--- src/rtl/dmem_arbiter_if.sv ---
// ============================================================================
//  Module   : dmem_arbiter_if
//  Purpose  : Requester and memory-command bundle for the dual-port data
//             memory arbiter (port 0 = core, port 1 = loader/debug).
//  Revision : 1.0 - initial release
// ============================================================================
`default_nettype none

interface dmem_arbiter_if #(
   parameter int ADDR_WIDTH = 32,
   parameter int DATA_WIDTH = 32
);
   logic                  i_req0;
   logic                  i_wen0;
   logic [ADDR_WIDTH-1:0] i_addr0;
   logic [DATA_WIDTH-1:0] i_wdata0;
   logic                  i_req1;
   logic                  i_wen1;
   logic [ADDR_WIDTH-1:0] i_addr1;
   logic [DATA_WIDTH-1:0] i_wdata1;
   logic                  i_lock1;
   logic                  o_gnt0;
   logic                  o_gnt1;
   logic                  o_stall0;
   logic                  o_rvalid0;
   logic                  o_rvalid1;
   logic [DATA_WIDTH-1:0] o_rdata0;
   logic [DATA_WIDTH-1:0] o_rdata1;
   logic [ADDR_WIDTH-1:0] o_mem_addr;
   logic [DATA_WIDTH-1:0] o_mem_wdata;
   logic                  o_mem_ren;
   logic                  o_mem_wen;
   logic [DATA_WIDTH-1:0] i_mem_rdata;

   // Arbiter side
   modport slave (
      input  i_req0, i_wen0, i_addr0, i_wdata0,
      input  i_req1, i_wen1, i_addr1, i_wdata1, i_lock1,
      input  i_mem_rdata,
      output o_gnt0, o_gnt1, o_stall0,
      output o_rvalid0, o_rvalid1, o_rdata0, o_rdata1,
      output o_mem_addr, o_mem_wdata, o_mem_ren, o_mem_wen
   );

   // Requesters plus memory side
   modport master (
      output i_req0, i_wen0, i_addr0, i_wdata0,
      output i_req1, i_wen1, i_addr1, i_wdata1, i_lock1,
      output i_mem_rdata,
      input  o_gnt0, o_gnt1, o_stall0,
      input  o_rvalid0, o_rvalid1, o_rdata0, o_rdata1,
      input  o_mem_addr, o_mem_wdata, o_mem_ren, o_mem_wen
   );
endinterface

`default_nettype wire

--- src/rtl/dmem_arbiter.sv ---
// ============================================================================
//  Module   : dmem_arbiter
//  Purpose  : Two-requester round-robin arbiter onto a single-port synchronous
//             data memory, with a bounded exclusive lock for port 1.
//  Revision : 1.0 - initial release
// ============================================================================
`default_nettype none

module dmem_arbiter #(
   parameter int ADDR_WIDTH = 32,
   parameter int DATA_WIDTH = 32,
   parameter int MAX_LOCK   = 16
) (
   input  wire logic      i_clk,
   input  wire logic      i_rstn,
   dmem_arbiter_if.slave  bus
);

   localparam int                 c_CNT_W    = (MAX_LOCK > 2) ? $clog2(MAX_LOCK) : 1;
   localparam logic [c_CNT_W-1:0] c_CNT_LAST = c_CNT_W'(MAX_LOCK - 1);
   localparam logic [c_CNT_W-1:0] c_CNT_ONE  = c_CNT_W'(1);

   typedef enum logic [0:0] {
      IDLE   = 1'b0,
      LOCKED = 1'b1
   } state_t;

   state_t             r_state;
   logic [c_CNT_W-1:0] r_lock_cnt;
   logic               r_last_gnt;   // 1 = port 1 was granted last
   logic               r_rvalid0;
   logic               r_rvalid1;

   logic               w_lock_hold;
   logic               w_pick1;
   logic               w_gnt0;
   logic               w_gnt1;
   logic [c_CNT_W-1:0] w_cnt_nxt;

   // An active lock overrides round-robin; a dropped lock falls back to it
   assign w_lock_hold = (r_state == LOCKED) && bus.i_req1 && bus.i_lock1;

   always_comb begin
      w_pick1 = 1'b0;
      if (w_lock_hold) begin
         w_pick1 = 1'b1;
      end else if (bus.i_req0 && bus.i_req1) begin
         w_pick1 = ~r_last_gnt;
      end else begin
         w_pick1 = bus.i_req1;
      end
   end

   assign w_gnt1    = bus.i_req1 && w_pick1;
   assign w_gnt0    = bus.i_req0 && !w_pick1;
   assign w_cnt_nxt = r_lock_cnt + c_CNT_ONE;

   assign bus.o_gnt0   = w_gnt0;
   assign bus.o_gnt1   = w_gnt1;
   assign bus.o_stall0 = bus.i_req0 && !w_gnt0;

   always_comb begin
      bus.o_mem_addr  = {ADDR_WIDTH{1'b0}};
      bus.o_mem_wdata = {DATA_WIDTH{1'b0}};
      bus.o_mem_ren   = 1'b0;
      bus.o_mem_wen   = 1'b0;
      if (w_gnt0) begin
         bus.o_mem_addr  = bus.i_addr0;
         bus.o_mem_wdata = bus.i_wdata0;
         bus.o_mem_ren   = !bus.i_wen0;
         bus.o_mem_wen   = bus.i_wen0;
      end else if (w_gnt1) begin
         bus.o_mem_addr  = bus.i_addr1;
         bus.o_mem_wdata = bus.i_wdata1;
         bus.o_mem_ren   = !bus.i_wen1;
         bus.o_mem_wen   = bus.i_wen1;
      end
   end

   // Memory returns data one cycle after the read command, aligned with rvalid
   assign bus.o_rvalid0 = r_rvalid0;
   assign bus.o_rvalid1 = r_rvalid1;
   assign bus.o_rdata0  = r_rvalid0 ? bus.i_mem_rdata : {DATA_WIDTH{1'b0}};
   assign bus.o_rdata1  = r_rvalid1 ? bus.i_mem_rdata : {DATA_WIDTH{1'b0}};

   always_ff @(posedge i_clk or negedge i_rstn) begin
      if (!i_rstn) begin
         r_state    <= IDLE;
         r_lock_cnt <= '0;
         r_last_gnt <= 1'b1;
         r_rvalid0  <= 1'b0;
         r_rvalid1  <= 1'b0;
      end else begin
         r_rvalid0 <= w_gnt0 && !bus.i_wen0;
         r_rvalid1 <= w_gnt1 && !bus.i_wen1;

         if (w_gnt0) begin
            r_last_gnt <= 1'b0;
         end else if (w_gnt1) begin
            r_last_gnt <= 1'b1;
         end

         case (r_state)
            IDLE: begin
               if (w_gnt1 && bus.i_lock1) begin
                  r_state    <= LOCKED;
                  r_lock_cnt <= '0;
               end
            end
            LOCKED: begin
               // Expiry leaves last_gnt = 1, so a waiting port 0 wins next cycle
               if (!w_lock_hold || (w_cnt_nxt == c_CNT_LAST)) begin
                  r_state    <= IDLE;
                  r_lock_cnt <= '0;
               end else begin
                  r_lock_cnt <= w_cnt_nxt;
               end
            end
            default: begin
               r_state    <= IDLE;
               r_lock_cnt <= '0;
            end
         endcase
      end
   end

endmodule

`default_nettype wire

--- src/flat_wrapper.sv ---
// flat-port wrapper written by rule: the top's interface ports become plain ports
module dmem_arbiter_flat 
#(
   parameter int ADDR_WIDTH = 32,
   parameter int DATA_WIDTH = 32,
   parameter int MAX_LOCK   = 16
)
  (i_clk, i_rstn, bus_i_req0, bus_i_wen0, bus_i_addr0, bus_i_wdata0, bus_i_req1, bus_i_wen1, bus_i_addr1, bus_i_wdata1, bus_i_lock1, bus_i_mem_rdata, bus_o_gnt0, bus_o_gnt1, bus_o_stall0, bus_o_rvalid0, bus_o_rvalid1, bus_o_rdata0, bus_o_rdata1, bus_o_mem_addr, bus_o_mem_wdata, bus_o_mem_ren, bus_o_mem_wen);
  dmem_arbiter_if #(.ADDR_WIDTH(ADDR_WIDTH), .DATA_WIDTH(DATA_WIDTH)) bus_i ();
  input  wire logic i_clk;
  input  wire logic i_rstn;
  input wire logic [$bits(bus_i.i_req0)-1:0] bus_i_req0;
  input wire logic [$bits(bus_i.i_wen0)-1:0] bus_i_wen0;
  input wire logic [$bits(bus_i.i_addr0)-1:0] bus_i_addr0;
  input wire logic [$bits(bus_i.i_wdata0)-1:0] bus_i_wdata0;
  input wire logic [$bits(bus_i.i_req1)-1:0] bus_i_req1;
  input wire logic [$bits(bus_i.i_wen1)-1:0] bus_i_wen1;
  input wire logic [$bits(bus_i.i_addr1)-1:0] bus_i_addr1;
  input wire logic [$bits(bus_i.i_wdata1)-1:0] bus_i_wdata1;
  input wire logic [$bits(bus_i.i_lock1)-1:0] bus_i_lock1;
  input wire logic [$bits(bus_i.i_mem_rdata)-1:0] bus_i_mem_rdata;
  output wire logic [$bits(bus_i.o_gnt0)-1:0] bus_o_gnt0;
  output wire logic [$bits(bus_i.o_gnt1)-1:0] bus_o_gnt1;
  output wire logic [$bits(bus_i.o_stall0)-1:0] bus_o_stall0;
  output wire logic [$bits(bus_i.o_rvalid0)-1:0] bus_o_rvalid0;
  output wire logic [$bits(bus_i.o_rvalid1)-1:0] bus_o_rvalid1;
  output wire logic [$bits(bus_i.o_rdata0)-1:0] bus_o_rdata0;
  output wire logic [$bits(bus_i.o_rdata1)-1:0] bus_o_rdata1;
  output wire logic [$bits(bus_i.o_mem_addr)-1:0] bus_o_mem_addr;
  output wire logic [$bits(bus_i.o_mem_wdata)-1:0] bus_o_mem_wdata;
  output wire logic [$bits(bus_i.o_mem_ren)-1:0] bus_o_mem_ren;
  output wire logic [$bits(bus_i.o_mem_wen)-1:0] bus_o_mem_wen;
  assign bus_i.i_req0 = bus_i_req0;
  assign bus_i.i_wen0 = bus_i_wen0;
  assign bus_i.i_addr0 = bus_i_addr0;
  assign bus_i.i_wdata0 = bus_i_wdata0;
  assign bus_i.i_req1 = bus_i_req1;
  assign bus_i.i_wen1 = bus_i_wen1;
  assign bus_i.i_addr1 = bus_i_addr1;
  assign bus_i.i_wdata1 = bus_i_wdata1;
  assign bus_i.i_lock1 = bus_i_lock1;
  assign bus_i.i_mem_rdata = bus_i_mem_rdata;
  assign bus_o_gnt0 = bus_i.o_gnt0;
  assign bus_o_gnt1 = bus_i.o_gnt1;
  assign bus_o_stall0 = bus_i.o_stall0;
  assign bus_o_rvalid0 = bus_i.o_rvalid0;
  assign bus_o_rvalid1 = bus_i.o_rvalid1;
  assign bus_o_rdata0 = bus_i.o_rdata0;
  assign bus_o_rdata1 = bus_i.o_rdata1;
  assign bus_o_mem_addr = bus_i.o_mem_addr;
  assign bus_o_mem_wdata = bus_i.o_mem_wdata;
  assign bus_o_mem_ren = bus_i.o_mem_ren;
  assign bus_o_mem_wen = bus_i.o_mem_wen;
  dmem_arbiter #(.ADDR_WIDTH(ADDR_WIDTH), .DATA_WIDTH(DATA_WIDTH), .MAX_LOCK(MAX_LOCK)) u_core (.i_clk(i_clk), .i_rstn(i_rstn), .bus(bus_i));
endmodule
--- config.mk ---
export PLATFORM = asap7
export DESIGN_NAME = dmem_arbiter_flat
export DESIGN_NICKNAME = d
export VERILOG_FILES = /design/src/rtl/dmem_arbiter_if.sv /design/src/rtl/dmem_arbiter.sv /design/src/flat_wrapper.sv
export SDC_FILE = /design/constraint.sdc
export NUM_CORES = 1
export LEC_CHECK = 0
export ABC_AREA = 1
export ABC_CLOCK_PERIOD_IN_PS = 180
export BUFFER_PORTS_ARGS = -buffer_cell BUFx4_ASAP7_75t_R
export CORE_ASPECT_RATIO = 0.7
export CORE_MARGIN = 1.2
export CORE_UTILIZATION = 38
export CORNER = BC
export CTS_BUF_LIST = BUFx4_ASAP7_75t_R BUFx8_ASAP7_75t_R BUFx16f_ASAP7_75t_R
export CTS_CLUSTER_DIAMETER = 5
export CTS_CLUSTER_SIZE = 14
export DETAILED_ROUTE_END_ITERATION = 10
export PLACE_DENSITY_LB_ADDON = 0.12
export SETUP_SLACK_MARGIN = 15.0
export SYNTH_ARGS = -nofsm -noshare
export SYNTH_HDL_FRONTEND = slang
export SYNTH_SLANG_ARGS = --single-unit
export TNS_END_PERCENT = 10
--- constraint.sdc ---
# times in ps, capacitances in fF
create_clock -name i_clk -period 180 [get_ports i_clk]
set_input_delay 9 -clock i_clk [delete_from_list [all_inputs] [get_ports i_clk]]
set_output_delay 9 -clock i_clk [all_outputs]
set_load 2 [all_outputs]
* Word-level counts from Yosys, hierarchy flattened
Cells that the tools add are included.
** Word-level totals
- ROM bits :: 0
- Register bits :: 8
- Bits in writable memories :: 0
- Memories :: 0
- Latch bits :: 0
- Bits of input ports :: 167
** Operators by class
- $add $sub $neg :: 1
- Equal/unequal tests :: 2
- Mux-type cells :: 20
- Bitwise gates (word level) :: 2
- $mul :: 0
- $lt $le $gt $ge :: 0
- Reduce and logical (&&, ||, !) cells :: 16
- Shifts and indexed selects :: 0
- Divide/modulo/power cells :: 0
** Operators by type and width (number)
- 32-bit 2-to-1 mux :: 6
- 1-bit 2-to-1 mux :: 10
- 1-bit logical AND :: 9
- 4-bit 2-to-1 mux :: 2
- 4-bit case mux with 2 select lines :: 1
- 1-bit logical NOT :: 5
- 4-bit by 1-bit adder with 4-bit output (second input constant) :: 1
- 4-bit equality test (second input constant) :: 1
- 2-bit by 1-bit != test with 1-bit output (second input constant) :: 1
- 1-bit inverter :: 2
- 1-bit case mux with 2 select lines :: 1
- 2-bit nonzero test :: 1
- 1-bit logical OR :: 1

* Longest topological paths before layout
Gate-level depths: netlist of run 1.
- Depth in word-level cells :: 7
- Mapped depth :: 9

* Worst setup path before layout of run 1
Ideal clock, no wire load.
- Path type :: reg-to-output
- From :: register u_core.r_state
- To :: output port bus_o_mem_wdata[10]
- Cell stages (with the launch flop) :: 9
- Arrival time :: 162.4 ps
- Setup slack :: 8.6 ps
- Cells stage by stage :: DFFASRHQNx1 > BUFx6f > INVx2 > NAND3x1 > INVx2 > BUFx6f > BUFx2 > OAI21x1 > OAI21x1
** Between the ends
- Longest elaborated chain between the ends :: 6
- Elaborated cells between the ends (all ways) :: 8
- Those cells by class :: 3 x mux; 5 x reduce/logical
** Ends and longest elaborated chain
- start, declared :: RTL line dmem_arbiter.sv:28 : state_t r_state;
- start signal, assigned :: RTL line dmem_arbiter.sv:88 : r_state <= IDLE;
- start signal, assigned :: RTL line dmem_arbiter.sv:106 : r_state <= LOCKED;
- start signal, assigned :: RTL line dmem_arbiter.sv:113 : r_state <= IDLE;
- 1-bit logical AND (*) (2 in a row) :: RTL line dmem_arbiter.sv:41 : assign w_lock_hold = (r_state == LOCKED) && bus.i_req1 && bus.i_lock1;
- 1-bit 2-to-1 mux (*) :: RTL line dmem_arbiter.sv:45 : if (w_lock_hold) begin
- 1-bit logical AND or 1-bit logical NOT (tied branches) :: RTL line dmem_arbiter.sv:54, dmem_arbiter.sv:55
- 32-bit 2-to-1 mux or 1-bit logical AND (tied branches) :: RTL line dmem_arbiter.sv:72, dmem_arbiter.sv:55
- 32-bit 2-to-1 mux (*) :: RTL line dmem_arbiter.sv:67 : if (w_gnt0) begin
- end, declared :: RTL line flat_wrapper.sv:30 : output wire logic [$bits(bus_i.o_mem_wdata)-1:0] bus_o_mem_wdata;
Every way passes the cells marked *; elsewhere a longest branch is shown, timed or not.

* Worst setup path after layout of run 1
- From :: register u_core.r_state
- To :: output port bus_o_mem_wdata[17]
The elaborated chain is that of the path after synthesis.

==> results by group, run 1 <==
Outcome
  • Outcome: complete, but fails checks
  • Failing checks: negative hold slack, negative setup slack

Timing
  • Final Hold Viols: 4
  • Final min period: approximately 210 ps
  • Worst Skew: 1.13 ps
  • Tcrit/Tclk final: 117%
  • Max Freq: between 4000 and 5000 MHz
  • Final setup vio count: just under 70
  • Worst setup margin: -29.9 ps
  • Final Slew Violations: 0
  • RSZ-0062 raised after global routing: yes
  • Tightest Pin Transition: between 60 and 70 ps
  • Fin Hold WS: -0.600 ps
  • Max-slew headroom: 80.8%

Floorplan
  • Die width: ~14 um
  • Core ar.: between 90 and 100 um2
  • # IOs: roughly 300
  • Die Y: between 10 and 15 um
  • DIE AREA: about 150 um2
  • Initial Util: ~39%
  • # rows: 29

Clock network
  • # H-tree levels: 1
  • Clk pin slew, worst setup/hold paths: between 9 and 10 ps
  • Clock root cell: BUFx4
  • Maximum clock path buffer count: 2
  • Clock Sinks: 8
  • Worst skew pair latency: around 35 ps
  • CTS Buf Count: 3
  • CTS tree: done

Placed design
  • DP Cell Count: around 730
  • Placed Area: ~68 um2
  • PortBufs: 301
  • HPWL after DPL: about 1400 um
  • Dpl ws: -0.680 ps
  • Final GP Congestion: between 0.5 and 0.6

Power
  • Switching power: approximately 320 uW
  • Register share of total power: around 7.0%
  • Int Pwr: 458 uW
  • Max VDD drop: between 0.002 and 0.0025 V
  • Total power: 780 uW
  • Power per Cell Area: between 10000 and 15000 nW/um2
  • Sw Ratio: between 40% and 50%
  • Logic pwr share: approximately 85%
  • Clock Power Share: around 8%
  • Static Leak: around 48 nW

Synth
  • Syn Area/Cell: between 0.09 and 0.1 um2
  • Synth cell types: 21
  • Async S/R FF share, synth: 100%
  • Synth warnings: 1
  • Cell Area, Synth: 35.5 um2
  • Flops & latches, synth: 8
  • Synth Instances: approximately 380
  • Primary FF master, synth: DFFASRHQNx1
  • Sequential element share of the synthesized area: around 8.5%

Worst setup path
  • CP Launch Type: flop
  • R2R depth: 6
  • RR Endpoint: u_core.r_lock_cnt[3]
  • CP Launch Point: u_core.r_state
  • R2R Path Start: u_core.r_last_gnt
  • Req. time, crit path: roughly 170 ps
  • Crit Path Max Fanout: 9
  • WP data arrival: approximately 200 ps
  • Crit path to: bus_o_mem_wdata[17]
  • Reg2Reg Setup Slack: between 6 and 7 ps
  • CP Capture Type: primary output
  • CP Class: flop to primary output

Detailed routing
  • Pre-antenna DRT Iters: 4
  • Residual DRC count: 0
  • Initial drt markers: 52
  • Routed wire per std cell: approximately 2.1 um
  • Post-route ant nets: 0
  • Post-Route WL: about 1600 um
  • Vias: approximately 4500
  • Vias per Instance: 5.94

Cells and area
  • Fillers: between 400 and 500
  • Share of layout cells above drive strength 1: about half
  • Register area: between 3 and 4 um2
  • # diodes: 0
  • Design Area, Final: 73.2 um2
  • Nets: between 800 and 900
  • Layout area overhead: 106%
  • Layout Cells excl Fill: 756
  • Multi-input gate area: 24.6 um2

GRT
  • Vias in the first global route: roughly 4400
  • GRT overflow: 0
  • GR Util All Layers: a little over an eighth
  • Largest net degree at the start of global routing: 34
  • First-pass GRT wire length: between 2000 and 2500 um

Min path
  • HP Class: input port to async pin

Flow run
  • Max cap viols: 0
## synth_stat cells, types with 2 or more instances
library cell | count | area, um2
BUFx3 | 5 | 0.437
BUFx4 | 2 | 0.204
NOR2x1 | 71 | 6.21
NAND2x1 | 6 | 0.525
NAND3x1 | 5 | 0.802
DFFASRHQNx1 | 8 | 3.03
AND2x2 | 2 | 0.175
BUFx6f | 3 | 0.437
BUFx12f | 3 | 0.787
BUFx2 | 17 | 1.24
AOI21x1 | 3 | 0.350
OAI21x1 | 134 | 15.6
INVx2 | 2 | 0.117
INVx1 | 109 | 4.77
## power by group through the flow
stage / combinational [mW] / clock (mW) / sequential, mW
global route: 0.688 / 0.0650 / 0.0545
floorplan: 0.291 / 0 / 0.0535
CTS: 0.664 / 0.0627 / 0.0542
finish: 0.663 / 0.0626 / 0.0543
detailed placement: 0.604 / 0 / 0.0550
global placement: 0.598 / 0 / 0.0549
## metrics by stage
stage	hold slack, ps	TNS (ps)	util, %
after global routing	0.765	-2218	81.3
after detailed placement	14.1	-1.01	75.3
final	-0.600	-1834	81.3
after global placement	13.9	0	75.3
after CTS	0.0451	-1834	81.1
after floorplan	-16.8	0	-
## layout by cell type (no fill, tap or decap), drive strengths merged
cell type	count
AND2	2
AND3	1
AO21	1
AOI21	3
BUF	344
DFFASRHQN	8
INV	111
NAND2	7
NAND3	5
NOR2	72
OA21	1
OAI21	134
TIEHI	8
XOR2	1
## sequential cells by signal, summed over array words and instances (netlist names)
register / flops
u_core.bus.o_rvalid1: 1
u_core.bus.o_rvalid0: 1
u_core.r_lock_cnt: 4
u_core.r_last_gnt: 1
u_core.r_state: 1
## worst min-delay path by stage
stage | slack (ps) | endpoint | cells past startpoint
global placement | 14 | u_core.r_last_gnt | 1
floorplan | -17 | u_core.r_last_gnt | 0
finish | -0.6 | u_core.r_lock_cnt[1] | 3
global route | 0.8 | u_core.r_lock_cnt[1] | 3
CTS | 0.05 | u_core.r_lock_cnt[1] | 3
detailed placement | 14 | u_core.r_last_gnt | 1
## per-layer routing
metal | GRT usage, % | vias to the layer above | wire length [um]
M5 | 7.03 | 0 | 183
M7 | 0 | - | 0
M4 | 8.60 | 174 | 272
M6 | 0 | 0 | 0
M3 | 23.9 | 455 | 656
M1 | - | 1767 | -
M2 | 25.0 | 2097 | 477
## cells by family after synthesis
family,Yosys count,synth area share (%)
simple gates,87,22.8
xor+xnor,1,0.452
compound gates,139,45.6
flops,8,8.55
buf+inv,141,22.5
other cells,1,0.123
## critical path: stages, from the launching register on
cell and delay (ps):
DFFASRHQNx1 49, INVx4 11, NAND3x2 9, INVx3 10, NOR2x2 10, NAND2x2 16, BUFx4 30, OAI21x1 9
BUFx4 20
## final cells by class
class,count,share of cell area (%)
Sequential cell,8,4.14
Multi-Input combinational cell,227,33.5
Timing Repair Buffer,341,52.4
Tap cell,58,2.31
Clock buffer,3,0.418
Inverter,111,6.73
Tie cell,8,0.478
## what timing repair did
action                     4_1_cts  5_1_grt
hold buffers                     5        0
setup buffers                    6        1
gates cloned                     8        0
hold endpoints to repair        10        0
gates resized for setup         92        4
pin swaps                       10       11
setup endpoints to repair       78       91
Power figures use the tool's default switching activity.
==> run 2: changes to the inputs <==
--- a/config.mk
+++ b/config.mk
@@ -17,7 +17,7 @@
 export CTS_CLUSTER_SIZE = 14
 export DETAILED_ROUTE_END_ITERATION = 10
 export PLACE_DENSITY_LB_ADDON = 0.12
-export SETUP_SLACK_MARGIN = 15.0
+export SETUP_SLACK_MARGIN = 2.0
 export SYNTH_ARGS = -nofsm -noshare
 export SYNTH_HDL_FRONTEND = slang
 export SYNTH_SLANG_ARGS = --single-unit
==> results by group, run 2 (synthesis gave the netlist of run 1 again) <==
Clock network
  • Maximum clock path buffer count: 2 (unchanged)
  • CTS tree: done (unchanged)
  • CTS Buf Count: 3 (unchanged)
  • Clk pin slew, worst setup/hold paths: 10 ps (about the same)
  • # H-tree levels: 1 (unchanged)
  • Clock Sinks: 8 (unchanged)
  • Worst skew pair latency: 35 ps (about the same)
  • Clock root cell: BUFx4 (unchanged)

Timing
  • Max Freq: 4630 MHz (was 4760 MHz)
  • Final Slew Violations: 0 (unchanged)
  • Tcrit/Tclk final: 120% (was 117%)
  • Final TNS setup: -2210 ps (was -1834 ps)
  • Tightest Pin Transition: 58.1 ps (was 61.5 ps)
  • RSZ-0062 raised after global routing: yes (unchanged)
  • Final setup vio count: 68 (unchanged)
  • Fin Hold WS: 3.49 ps (was -0.600 ps)
  • Final Hold Viols: 0 (was 4)
  • Max-slew headroom: 81.8% (was 80.8%)
  • Final min period: 216 ps (was 210 ps)
  • Worst Skew: 1.22 ps (was 1.13 ps)
  • Worst setup margin: -35.8 ps (was -29.9 ps)

GRT
  • Largest net degree at the start of global routing: 34 (unchanged)
  • GRT overflow: 0 (unchanged)
  • First-pass GRT wire length: 2240 um (was 2420 um)
  • GR Util All Layers: 12.0% (was 13.1%)
  • Vias in the first global route: 4184 (was 4404)

Worst setup path
  • CP Launch Type: flop (unchanged)
  • Critical-path top delay cell: DFFASRHQNx1 (unchanged)
  • WP data arrival: 207 ps (was 201 ps)
  • CP Capture Type: primary output (unchanged)
  • Crit-path leading delay family: buffers and inverters (unchanged)
  • Reg2Reg Setup Slack: 16 ps (was 7 ps)
  • Worst-path cell chain: INVx2 > NAND3x1 > INVx2 > NOR2x2 > NAND2x2 > BUFx6f > BUFx12f > OAI21x1 > BUFx4f (was INVx4 > NAND3x2 > INVx3 > NOR2x2 > NAND2x2 > BUFx4 > OAI21x1 > BUFx4)
  • CP Class: flop to primary output (unchanged)
  • R2R Path Start: u_core.r_last_gnt (unchanged)
  • CP Launch Point: u_core.r_state (unchanged)
  • Crit Path Max Fanout: 6 (was 9)
  • CP max stage delay: 45 ps (was 49 ps)
  • Worst path bufs/invs: 5 (was 4)
  • Req. time, crit path: 171 ps (about the same)
  • Most common cell on crit path: INVx2 (was BUFx4)

Min path
  • Min-delay src: bus_i_req0
  • HP Class: input port to flop (was input port to async pin)

Cells and area
  • Multi-input gate area: 24.5 um2 (was 24.6 um2)
  • Share of layout cells above drive strength 1: 51.2% (was 50.6%)
  • Design Area, Final: 73.1 um2 (was 73.2 um2)
  • Layout Cells excl Fill: 763 (was 756)
  • Nets: 874 (was 867)
  • Register area: 3.03 um2 (unchanged)
  • Most frequent cells in the layout: BUFx4 (242), OAI21x1 (134), INVx1 (107) (was BUFx4 (247), OAI21x1 (134), INVx1 (109))
  • # diodes: 0 (unchanged)
  • Layout area overhead: 106% (about the same)
  • Fillers: 416 (was 449)
  • Largest Register: u_core.r_lock_cnt (unchanged)
  • Commonest non-fill, non-tap cell in the layout: BUFx4 (unchanged)
  • Max reg flops: 4 (unchanged)

Flow run
  • Max cap viols: 0 (unchanged)

Power
  • Power per Cell Area: 10700 nW/um2 (about the same)
  • Sw Ratio: 41.4% (was 41.3%)
  • Clock Power Share: 8.1% (was 8.0%)
  • Register share of total power: 6.9% (was 7.0%)
  • Switching power: 324 uW (was 323 uW)
  • Static Leak: 47.2 nW (was 47.7 nW)
  • Logic pwr share: 85.1% (was 85.0%)
  • Int Pwr: 457 uW (was 458 uW)
  • Max VDD drop: 0.00380 V (was 0.00231 V)

Detailed routing
  • Pre-antenna DRT Iters: 4 (unchanged)
  • Vias per Instance: 5.93 (was 5.94)
  • Residual DRC count: 0 (unchanged)
  • Initial drt markers: 40 (was 52)
  • Routed wire per std cell: 2.07 um (was 2.10 um)
  • Vias: 4528 (was 4493)
  • Post-route ant nets: 0 (unchanged)
  • Post-Route WL: 1580 um (was 1590 um)

Floorplan
  • Core ar.: 90.1 um2 (unchanged)
  • Initial Util: 39.4% (unchanged)
  • # rows: 29 (unchanged)
  • DIE AREA: 146 um2 (unchanged)
  • Die width: 14.0 um (unchanged)
  • Die Y: 10.5 um (unchanged)
  • # IOs: 302 (unchanged)

Placed design
  • Dpl ws: 0.492 ps (was -0.680 ps)
  • PortBufs: 301 (unchanged)
  • HPWL after DPL: 1370 um (was 1390 um)
  • Placed Area: 67.8 um2 (about the same)
  • Final GP Congestion: 0.591 (was 0.576)
  • DP Cell Count: 737 (was 733)

Outcome
  • Failing checks: negative setup slack (was negative hold slack, negative setup slack)
  • Outcome: complete, but fails checks (unchanged)
## run 2: metrics by stage
step	util, %	total power, mW
floorplan	-	0.343
global placement	75.3	0.651
detailed placement	75.3	0.656
CTS	76.6	0.727
global route	81.1	0.807
finish	81.1	0.781
## run 2: worst min-delay path: stages
cell and delay (ps):
BUFx4 18, NOR2x1 9, AO21x1 13
## run 2: worst paths after layout
check | endpoint | depth (start not counted)
worst max-delay path | bus_o_mem_addr[8] | 9
worst min-delay path | u_core.r_last_gnt | 3
worst max register to register | u_core.r_lock_cnt[3] | 6
worst min register to register | u_core.r_last_gnt | 2
max in group asynchronous | u_core.r_last_gnt | 4
min in group asynchronous | u_core.r_lock_cnt[1] | 4
## run 2: cell type report
cell class | instances | share of cell area (%)
clock buffers | 3 | 0.419
inverters | 111 | 6.75
multi-input cells | 227 | 33.5
flip-flops and latches | 8 | 4.15
well taps | 58 | 2.31
tie cells | 8 | 0.479
repair buffers | 348 | 52.4
## run 2: timing repair
item / 4_1_cts / 5_1_grt
endpoints found under the hold margin: 11 / 0
setup buffers: 1 / 9
hold buffers: 7 / 0
gates cloned: 0 / 8
resized for setup: 7 / 103
setup endpoints to repair: 68 / 69
pin swaps: 0 / 17
## run 2: power groups by stage
stage | registers (mW) | clock network [mW] | logic, mW
floorplan | 0.0535 | 0 | 0.290
global placement | 0.0544 | 0 | 0.597
detailed placement | 0.0545 | 0 | 0.601
CTS | 0.0536 | 0.0639 | 0.610
global route | 0.0538 | 0.0659 | 0.687
finish | 0.0536 | 0.0629 | 0.664
## run 2: metal layers
| layer | wire length (um) | part of all wire (%) | GRT usage [%] | vias up |
|---|---|---|---|---|
| M7 | 0 | 0 | 0 | - |
| M3 | 679 | 43 | 21.7 | 441 |
| M4 | 274 | 17 | 8.76 | 151 |
| M2 | 488 | 31 | 22.9 | 2154 |
| M5 | 136 | 8.6 | 6.09 | 0 |
| M6 | 0 | 0 | 0 | 0 |
| M1 | - | - | - | 1782 |
==> run 3: changes to the inputs <==
--- a/config.mk
+++ b/config.mk
@@ -18,6 +18,7 @@
 export DETAILED_ROUTE_END_ITERATION = 10
 export PLACE_DENSITY_LB_ADDON = 0.12
 export SETUP_SLACK_MARGIN = 2.0
+export SKIP_CTS_REPAIR_TIMING = 1
 export SYNTH_ARGS = -nofsm -noshare
 export SYNTH_HDL_FRONTEND = slang
 export SYNTH_SLANG_ARGS = --single-unit
==> results by group, run 3 (synthesis gave the netlist of run 1 again) <==
Outcome
  • Failing checks: negative hold slack, negative setup slack (was negative setup slack)
  • Outcome: complete, but fails checks (unchanged)

Timing
  • Final min period: 217 ps (was 216 ps)
  • RSZ-0062 raised after global routing: yes (unchanged)
  • Fin Hold WS: -0.419 ps (was 3.49 ps)
  • Worst setup margin: -37.5 ps (was -35.8 ps)
  • Tcrit/Tclk final: 121% (was 120%)
  • Final setup vio count: 68 (unchanged)
  • Final Hold Viols: 1 (was 0)
  • Final Slew Violations: 0 (unchanged)
  • Worst Skew: 1.15 ps (was 1.22 ps)
  • Max Freq: 4600 MHz (was 4630 MHz)
  • Tightest Pin Transition: 52.5 ps (was 58.1 ps)
  • Max-slew headroom: 83.6% (was 81.8%)
  • Final TNS setup: -2148 ps (was -2210 ps)

Clock network
  • CTS tree: done (unchanged)
  • Maximum clock path buffer count: 2 (unchanged)
  • Clock Sinks: 8 (unchanged)
  • Clock root cell: BUFx4 (unchanged)
  • # H-tree levels: 1 (unchanged)
  • Worst skew pair latency: 35 ps (about the same)
  • CTS Buf Count: 3 (unchanged)
  • Clk pin slew, worst setup/hold paths: 10 ps (about the same)

Floorplan
  • Die Y: 10.5 um (unchanged)
  • # rows: 29 (unchanged)
  • DIE AREA: 146 um2 (unchanged)
  • Die width: 14.0 um (unchanged)
  • Core ar.: 90.1 um2 (unchanged)
  • Initial Util: 39.4% (unchanged)
  • # IOs: 302 (unchanged)

Detailed routing
  • DRT M2 WL: 474 um (was 488 um)
  • Routed wire per std cell: 2.00 um (was 2.07 um)
  • Routed length on M3: 624 um (was 679 um)
  • Initial drt markers: 43 (was 40)
  • Post-Route WL: 1510 um (was 1580 um)
  • Post-route ant nets: 0 (unchanged)
  • Vias: 4394 (was 4528)
  • Residual DRC count: 0 (unchanged)
  • M4 WL post-DR: 269 um (was 274 um)
  • Pre-antenna DRT Iters: 3 (was 4)
  • Vias per Instance: 5.83 (was 5.93)

GRT
  • Largest net degree at the start of global routing: 34 (unchanged)
  • First-pass GRT wire length: 2220 um (was 2240 um)
  • Vias in the first global route: 4127 (was 4184)
  • GRT overflow: 0 (unchanged)
  • GR Util All Layers: 11.9% (was 12.0%)

Cells and area
  • Nets: 865 (was 874)
  • Layout Cells excl Fill: 754 (was 763)
  • # diodes: 0 (unchanged)
  • Layout area overhead: 98.2% (was 106%)
  • Most frequent cells in the layout: BUFx4 (296), OAI21x1 (134), INVx1 (108) (was BUFx4 (242), OAI21x1 (134), INVx1 (107))
  • Max reg flops: 4 (unchanged)
  • Commonest non-fill, non-tap cell in the layout: BUFx4 (unchanged)
  • Share of layout cells above drive strength 1: 50.6% (was 51.2%)
  • Largest Register: u_core.r_lock_cnt (unchanged)

Worst setup path
  • Most common cell on crit path: BUFx6f (was INVx2)
  • Crit Path Max Fanout: 13 (was 6)
  • CP Capture Type: primary output (unchanged)
  • WP data arrival: 208 ps (was 207 ps)
  • CP Class: flop to primary output (unchanged)
  • Worst-path cell chain: INVx2 > NAND3x2 > INVx3 > NOR2x2 > NAND2x2 > BUFx6f > BUFx6f > OAI21x1 > BUFx4 (was INVx2 > NAND3x1 > INVx2 > NOR2x2 > NAND2x2 > BUFx6f > BUFx12f > OAI21x1 > BUFx4f)
  • Req. time, crit path: 171 ps (about the same)
  • CP max stage delay: 45 ps (about the same)
  • Critical-path top delay cell: DFFASRHQNx1 (unchanged)
  • CP Launch Type: flop (unchanged)

Placed design
  • Dpl ws: 0.492 ps (unchanged)
  • PortBufs: 301 (unchanged)
  • DP Cell Count: 737 (unchanged)
  • Final GP Congestion: 0.591 (unchanged)
  • HPWL after DPL: 1370 um (unchanged)

Power
  • Power per Cell Area: 10500 nW/um2 (was 10700 nW/um2)
  • Total power: 741 uW (was 781 uW)
  • Max VDD drop: 0.00362 V (was 0.00380 V)
  • Static Leak: 43.8 nW (was 47.2 nW)

Min path
  • HP Class: input port to async pin (was input port to flop)

Flow run
  • Max cap viols: 0 (unchanged)
==> run 3: cell count changes in the layout (fill, tap and decap cells not counted), sizes merged <==
cell,previous run,this run
BUF,351,342
==> run 3: final timing paths <==
check                                        from                   end  slack [ps]  depth (start not counted)
worst max-delay path               u_core.r_state    bus_o_mem_wdata[5]         -37                          9
worst min register to register  u_core.r_last_gnt     u_core.r_last_gnt          51                          2
max in group asynchronous                  i_rstn     u_core.r_last_gnt         159                          3
worst min-delay path                       i_rstn  u_core.r_lock_cnt[1]        -0.4                          3
min in group i_clk                     bus_i_req1     u_core.r_last_gnt           1                          3
worst max register to register  u_core.r_last_gnt  u_core.r_lock_cnt[3]          15                          6
==> run 3: worst max-delay path: cells and delay by family (launching register included) <==
family	cells	cell delay, ps
flops	1	45
compound gates	1	10
buf+inv	5	76
simple gates	3	38
==> run 3: cell type report <==
class,instances,area [um2]
clock buffer,3,0.306
fill,453,19.7
inverter,111,4.93
multi-input combinational,227,24.6
sequential,8,3.03
tap,58,1.69
tie,8,0.350
timing repair buffer,339,35.5
==> run 3: metal layers <==
layer | track usage (%) | part of all wire, %
M3 | 21.4 | 41
M4 | 9.00 | 18
M6 | 0 | 0
M7 | 0 | 0
M5 | 6.17 | 9.3
M2 | 22.5 | 31
==> run 3: metrics by stage <==
| step | instance area (um2) | utilization, % |
|---|---|---|
| after floorplan | 35.8 | - |
| after global placement | 67.8 | 75.3 |
| after detailed placement | 67.8 | 75.3 |
| after CTS | 68.1 | 75.6 |
| after global routing | 70.3 | 78.1 |
| final | 70.3 | 78.1 |
==> run 3: power by group <==
| part | switching (mW) | internal (mW) | total [mW] |
|---|---|---|---|
| Sequential | 0.00393 | 0.0497 | 0.0536 |
| Combinational | 0.280 | 0.344 | 0.625 |
| Clock | 0.0230 | 0.0396 | 0.0626 |
| Total | 0.307 | 0.434 | 0.741 |
